File: src/rtl/key_event.sv
// Key press classifier: short / long / auto-repeat events plus the modulation-mode register.
// Optional auto-repeat while a long press is held is enabled by defining KEY_REPEAT_EN.
module key_event #(
    parameter int LONG_CYC   = 50_000_000,
    parameter int REPEAT_CYC = 10_000_000,
    parameter int CNT_W      = 26,
    parameter int MODE_NUM   = 3,
    parameter int MODE_W     = 2
) (
    input  logic              clk,
    input  logic              rst,
    input  logic              key_in,
    output logic              short_pulse,
    output logic              long_pulse,
    output logic              rpt_pulse,
    output logic [MODE_W-1:0] mode,
    output logic              busy
);

    typedef enum logic [1:0] {
        IDLE  = 2'd0,
        PRESS = 2'd1,
        LONG  = 2'd2
    } state_t;

    localparam logic [CNT_W-1:0]  LONG_LAST = CNT_W'(LONG_CYC - 1);
    localparam logic [MODE_W-1:0] MODE_LAST = MODE_W'(MODE_NUM - 1);

    if (LONG_CYC < 2 || REPEAT_CYC < 2 || MODE_NUM < 2 ||
        (64'd1 << MODE_W) < 64'(MODE_NUM) ||
        (64'd1 << CNT_W) < 64'(LONG_CYC) ||
        (64'd1 << CNT_W) < 64'(REPEAT_CYC)) begin : g_param_err
        $error("key_event: parameter out of range");
    end

    state_t            state, state_nx;
    logic [CNT_W-1:0]  cnt, cnt_nx;
    logic              key_d;
    logic [MODE_W-1:0] mode_nx, mode_inc;
    logic              short_nx, long_nx;

    assign mode_inc = (mode == MODE_LAST) ? '0 : mode + 1'b1;

`ifdef KEY_REPEAT_EN
    localparam logic [CNT_W-1:0] RPT_LAST = CNT_W'(REPEAT_CYC - 1);
    logic rpt_nx;
`else
    assign rpt_pulse = 1'b0;
`endif

    always_comb begin
        state_nx = state;
        cnt_nx   = cnt;
        mode_nx  = mode;
        short_nx = 1'b0;
        long_nx  = 1'b0;
`ifdef KEY_REPEAT_EN
        rpt_nx   = 1'b0;
`endif
        case (state)
            IDLE: begin
                // key_d starts at 0, so a key held through reset never looks like a fall
                if (key_d && !key_in) begin
                    state_nx = PRESS;
                    cnt_nx   = '0;
                end
            end
            PRESS: begin
                // release wins over the long threshold on the same edge
                if (key_in) begin
                    short_nx = 1'b1;
                    mode_nx  = mode_inc;
                    state_nx = IDLE;
                    cnt_nx   = '0;
                end else if (cnt == LONG_LAST) begin
                    long_nx  = 1'b1;
                    mode_nx  = '0;
                    state_nx = LONG;
                    cnt_nx   = '0;
                end else begin
                    cnt_nx   = cnt + 1'b1;
                end
            end
            LONG: begin
                if (key_in) begin
                    state_nx = IDLE;
                    cnt_nx   = '0;
                end else begin
`ifdef KEY_REPEAT_EN
                    if (cnt == RPT_LAST) begin
                        rpt_nx  = 1'b1;
                        mode_nx = mode_inc;
                        cnt_nx  = '0;
                    end else begin
                        cnt_nx  = cnt + 1'b1;
                    end
`else
                    cnt_nx = '0;
`endif
                end
            end
            default: begin
                state_nx = IDLE;
                cnt_nx   = '0;
            end
        endcase
    end

    always_ff @(posedge clk) begin
        if (rst) begin
            state       <= IDLE;
            cnt         <= '0;
            key_d       <= 1'b0;
            short_pulse <= 1'b0;
            long_pulse  <= 1'b0;
            mode        <= '0;
            busy        <= 1'b0;
        end else begin
            state       <= state_nx;
            cnt         <= cnt_nx;
            key_d       <= key_in;
            short_pulse <= short_nx;
            long_pulse  <= long_nx;
            mode        <= mode_nx;
            busy        <= (state_nx != IDLE);
        end
    end

`ifdef KEY_REPEAT_EN
    always_ff @(posedge clk) begin
        if (rst) rpt_pulse <= 1'b0;
        else     rpt_pulse <= rpt_nx;
    end
`endif

endmodule

File: config.mk
export PLATFORM = asap7
export DESIGN_NAME = key_event
export DESIGN_NICKNAME = d
export VERILOG_FILES = /design/src/rtl/key_event.sv
export SDC_FILE = /design/constraint.sdc
export NUM_CORES = 1
export LEC_CHECK = 0
export ABC_AREA = 1
export BUFFER_PORTS_ARGS = -buffer_cell BUFx4_ASAP7_75t_R
export CAP_MARGIN = 10
export CORE_MARGIN = 1.5
export CORE_UTILIZATION = 65
export CORNER = TC
export DETAILED_ROUTE_END_ITERATION = 7
export PLACE_DENSITY = 0.85
export SETUP_SLACK_MARGIN = 50.0
export SYNTH_ARGS = -nofsm -noshare
export SYNTH_HDL_FRONTEND = slang
export SYNTH_SLANG_ARGS = --single-unit
File: constraint.sdc
# times in ps, capacitances in fF
create_clock -name clk -period 695 [get_ports clk]
set_input_delay 69.5 -clock clk [delete_from_list [all_inputs] [get_ports clk]]
set_output_delay 69.5 -clock clk [all_outputs]
set_load 0.5 [all_outputs]
# Word level (Yosys, flattened, before mapping)
# Index checks and enable logic that the tools add are counted.
dict set report op_classes {
  n_eq_ne 5
  muxes 14
  n_bitwise 1
  addsub 2
  reduce_logical 8
}
# op n
set op_table {}
lappend op_table {{$mux W26} 3}
lappend op_table {{$pmux W26 S2} 1}
lappend op_table {{$add A26 B1 Y26 const B} 1}
lappend op_table {{$eq A26 B26 Y1 const B} 1}
lappend op_table {{$mux W2} 7}
lappend op_table {{$pmux W2 S3} 1}
lappend op_table {{$eq A2 B2 Y1 const B} 2}
lappend op_table {{$reduce_bool A2 Y1} 2}
lappend op_table {{$reduce_or A3 Y1} 1}
lappend op_table {{$add A2 B1 Y2 const B} 1}
lappend op_table {{$eq A2 B1 Y1 const B} 1}
lappend op_table {{$logic_not A2 Y1} 1}
lappend op_table {{$mux W1} 2}
lappend op_table {{$ne A2 B2 Y1 const B} 1}
lappend op_table {{$reduce_and A2 Y1} 1}
lappend op_table {{$reduce_or A2 Y1} 1}
lappend op_table {{$logic_and A1 B1 Y1} 1}
lappend op_table {{$logic_not A1 Y1} 1}
lappend op_table {{$not A1 Y1} 1}
dict set report totals {
  inputBits 3
  elab_cells 37
  out_inout_bits 6
  ff_bits 34
}

# Logic depth before layout (Yosys ltp)
dict set report logic_depth {
  word_depth 5
  ltp_mapped 9
  ltp_nobuf 8
}

# Worst setup path after synthesis
# No wires, ideal clock.
dict set report synth_timing {
  path_type {in2reg}
  startpoint {input port key_in}
  endpoint {register cnt[20]}
  setup_ps 20.1
  t_required_ps 674.9
  path_stages 8
  setup_slack_ps 422.8
  n_path_buf 0
  t_arrival_ps 252.1
  path_cell_list {NOR2x1 -> NOR2x2 -> NOR2x2 -> NAND2x1 -> NOR2x2 -> NAND2x1 -> XNOR2x2 -> NOR2x2}
}
dict set report synth_between {
  elab_chain_len 3
  elab_cells_between_ends 5
  classes_between {eq/ne: 1; mux: 2; reduce/logical: 2}
}
# item line_no
set synth_lines {}
lappend synth_lines {{start: declaration} 12} ;# input logic key_in,
lappend synth_lines {{$logic_not A1 Y1} 63} ;# if (key_d && !key_in) begin
lappend synth_lines {{$logic_and A1 B1 Y1} 63}
lappend synth_lines {{$ne A2 B2 Y1 (no source line)} n/a}
lappend synth_lines {{end signal: assignment} 120} ;# cnt <= cnt_nx;
lappend synth_lines {{end: declaration} 37} ;# logic [CNT_W-1:0] cnt, cnt_nx;
# Several ways; a longest one is shown, not always the timed one.
# A chain may end at the register's enable or synchronous reset.

# Final worst setup path
dict set report layout_timing {
  startpoint {register cnt[15]}
  endpoint {register cnt[14]}
}
dict set report layout_between {
  elab_chain_len 4
}
# item line_no
set layout_lines {}
lappend layout_lines {{$eq A26 B26 Y1} 75} ;# end else if (cnt == LONG_LAST) begin
lappend layout_lines {{$mux W26} 75}
lappend layout_lines {{$mux W26} 70} ;# if (key_in) begin
lappend layout_lines {{$pmux W26 S2} 60} ;# case (state)
# No other way between the ends.

==> impl_results.rst <==
.. list-table::
   :header-rows: 1

   * - Metric
     - Value
   * - Number of hold-slack violations in the final timing report
     - 0
   * - Depth of the worst register-to-register path
     - 8
   * - Max stage delay cell, worst path
     - NAND2x2_ASAP7_75t_R
   * - Worst Max-Slew Pin Slew
     - 242 ps
   * - Max-slew headroom
     - 24.4%
   * - Number of inserted filler cells in the final layout
     - 259
   * - Deepest clock path buffer count
     - 2
   * - Starting utilization of the core area
     - between 60% and 70%
   * - Most frequent cells after synthesis
     - 42 x NOR2x1_ASAP7_75t_R, 34 x DFFHQNx1_ASAP7_75t_R, 31 x NAND2x1_ASAP7_75t_R
   * - Overall track demand over capacity in global routing
     - between 5 and 6%
   * - Setup ws final
     - 348 ps
   * - Setup repair bufs after CTS
     - 0
   * - Worst slack at placement
     - 338 ps
   * - First-pass GRT wire length
     - 677 µm
   * - Commonest register cell after synthesis
     - DFFHQNx1_ASAP7_75t_R
   * - Post-synthesis net count
     - 237
   * - Core ar.
     - 44.1 µm²
   * - Area growth from synthesis to layout
     - 6.95%
   * - Final critical-path required period
     - 347 ps
   * - Area share of the largest cell type after synthesis
     - 32.4%
   * - Hold slack
     - 33.3 ps
   * - Path type of the worst min-delay path
     - in2reg
   * - Worst Hold End
     - busy
   * - Die width
     - 9.87 µm
   * - Most frequent cell after synthesis
     - NOR2x1_ASAP7_75t_R
   * - Delay of the slowest cell on the worst path
     - 109 ps
   * - M3 layer wire length in the routed design
     - 187 µm
   * - Clock network power share
     - 37.9%
   * - Vertical die dimension
     - 9.87 µm
   * - Register bit total from synthesis
     - 34
   * - Setup Total Neg Slack
     - 0 ps
   * - Worst-path maximum fanout
     - 25
   * - Power density relative to cell area
     - roughly 3200 mW/mm²
   * - Series of cell instances along the critical path
     - NOR2x1 > NAND2x2 > NOR2x2 > NAND2x1 > OAI21x1 > OAI21x1 > NAND2x2 > NOR2x1
   * - Ys Warns
     - 1
   * - FMAX
     - 2880 MHz
   * - Full die area
     - ~97 µm²
   * - Num CTS Buffers
     - 5
   * - Max-cap viol count
     - 0
   * - Final Max Tran Viols
     - 0
   * - CTS HTree Levels
     - 2
   * - RSZ-0062 raised after global routing
     - no
   * - Top Ports
     - 9
   * - Cell family contributing the most delay on the critical path
     - simple AND/OR/NAND/NOR gates
   * - Final critical-path share of the clock period
     - 50.0%
   * - Arrival time at the worst endpoint
     - just under 400 ps
   * - # hold bufs at CTS
     - 0
   * - Routed wire length per instance
     - 1.29 µm
   * - CTS root buf
     - BUFx2_ASAP7_75t_R
   * - Cell row count
     - 24
   * - Number of diodes
     - 0
   * - Post-DP HPWL
     - 303 µm
   * - Initial DRT Pass Iterations
     - 2
   * - Via count of the first global-routing pass
     - 1601
   * - Reg-to-reg startpoint
     - cnt[15]
   * - Sequential fraction of the synthesis area
     - 32.4%
   * - Number of buffers inserted by port buffering
     - 7
   * - Via count
     - 1692
   * - WL M2
     - 159 µm
   * - Net Switching
     - 0.0000256 W
   * - Clock slew seen by the registers of the worst setup and hold paths
     - 35 ps
   * - Critical path buffer and inverter count
     - 0
   * - Final weighted congestion of routability-driven global placement
     - around 0.5
   * - Worst Skew
     - 5.82 ps
   * - Number of library cell types mapped by synthesis
     - 25
   * - Fraction of synthesis flops using an asynchronous set or reset pin
     - 0%
   * - Fraction of final layout cells with drive strength greater than 1
     - 29.9%
   * - Post-detailed-route DRC marker count
     - 0
   * - RR Endpoint
     - cnt[14]
   * - Run status
     - complete, no violations
   * - Via-to-Cell Ratio
     - about 5.8
   * - Worst endpoint required time
     - 740 ps
   * - Sequential share of power
     - 55.4%
   * - Startpoint type of the worst setup path
     - flop
   * - Synthesized area
     - around 30 µm²
   * - Worst voltage drop across the vdd grid
     - 0.000811 V
   * - Total internal power
     - 0.0000796 W
   * - Part of the power in combinational logic
     - between 6 and 7%
   * - Cells resized by post-CTS repair
     - 0
   * - Insertion delay to the later sink of the worst-skew pair
     - 53 ps
   * - Largest net degree at the start of global routing
     - 26
   * - Post-detailed-routing wire length
     - 377 µm
   * - Biggest area contributors in the synthesized netlist
     - DFFHQNx1_ASAP7_75t_R 32%, NOR2x2_ASAP7_75t_R 13%, NOR2x1_ASAP7_75t_R 12%
   * - Routed Antenna Nets
     - 0
   * - Count of cells along the worst hold path
     - 2
   * - Cell taking the most area after synthesis
     - DFFHQNx1_ASAP7_75t_R
   * - Crit Path Class
     - reg2reg
   * - Final net count
     - 246
   * - Switching power share of the total
     - 24.3%
   * - Static leakage power
     - 27.0 nW
   * - Cells after synthesis
     - 234
   * - Capturing element type of the critical path
     - flop
   * - First DRT Iteration DRCs
     - 11
   * - Utilization after layout
     - 74.3%
   * - CTS tree
     - done
   * - Clock sinks
     - 34
   * - Worst-case register-to-register setup slack
     - between 300 and 400 ps
   * - Start point of the worst hold path
     - rst
   * - Length of routed M4 wiring
     - about 22 µm
   * - Mapped Avg Cell Area
     - 0.131 µm²
   * - Final setup vio count
     - 0
   * - Total grt overflow
     - 0
## sequential cells by signal, summed over array words and instances (netlist names)
name / count
mode: 2
state: 2
short_pulse: 1
busy: 1
key_d: 1
long_pulse: 1
cnt: 26
## power by group through the flow
stage	logic [W]	clock network, W	registers, W
final	0.00000707	0.0000398	0.0000583
after global routing	0.00000741	0.0000421	0.0000583
after CTS	0.00000714	0.0000405	0.0000583
after detailed placement	0.00000713	0	0.0000609
after global placement	0.00000708	0	0.0000609
after floorplan	0.00000771	0	0.0000609
## stage by stage
| stage | instances | total power (W) | instance area (µm²) |
|---|---|---|---|
| after floorplan | 234 | 0.0000686 | 30.6 |
| after global placement | 284 | 0.0000680 | 31.9 |
| after detailed placement | 284 | 0.0000681 | 31.9 |
| after CTS | 292 | 0.000106 | 32.8 |
| after global routing | 292 | 0.000108 | 32.8 |
| final | 292 | 0.000105 | 32.8 |
## cells in the final DEF, fill, tap and decap left out, types with 5 or more instances in the layout
cell type,instances
XNOR2x2_ASAP7_75t_R,8
NAND2x1_ASAP7_75t_R,31
BUFx2_ASAP7_75t_R,5
NOR2x2_ASAP7_75t_R,27
AND2x2_ASAP7_75t_R,10
XOR2x2_ASAP7_75t_R,9
DFFHQNx1_ASAP7_75t_R,34
OAI21x1_ASAP7_75t_R,8
AO21x1_ASAP7_75t_R,6
BUFx4_ASAP7_75t_R,7
NOR2x1_ASAP7_75t_R,42
NAND3x1_ASAP7_75t_R,6
INVx1_ASAP7_75t_R,25
## cell families after synthesis
| kind of cell | count (synthesis) | synth area share (%) |
|---|---|---|
| flops | 34 | 32.4 |
| simple gates | 133 | 45.6 |
| compound gates | 19 | 6.71 |
| other cells | 1 | 0.143 |
| xor+xnor | 17 | 8.90 |
| buf+inv | 30 | 6.28 |
## final cells by class
cell class,instances,area [µm²],area share [%]
clock buffers,7,0.773,2.36
inverters,25,1.09,3.34
clock inverters,1,0.0729,0.222
flip-flops and latches,34,9.91,30.2
well taps,48,1.40,4.27
tie cells,1,0.0437,0.133
multi-input cells,169,18.8,57.3
repair buffers,7,0.714,2.18
## routing by layer
layer / up-vias / global-route usage, % / part of all wire, %
M7: - / 0 / 0
M6: 0 / 0 / 0
M5: 0 / 1.57 / 2.1
M4: 9 / 1.89 / 5.8
M3: 40 / 10.4 / 50
M2: 911 / 11.6 / 42
M1: 732 / - / -
## worst max-delay path by stage
stage	startpoint	endpoint	cells past startpoint
after global routing	cnt[15]	cnt[17]	8
after global placement	key_in	cnt[14]	7
final	cnt[15]	cnt[14]	8
after detailed placement	key_in	cnt[14]	7
after floorplan	key_in	cnt[20]	8
after CTS	cnt[15]	cnt[16]	8
Note: power is estimated with default switching activity, not from simulation.
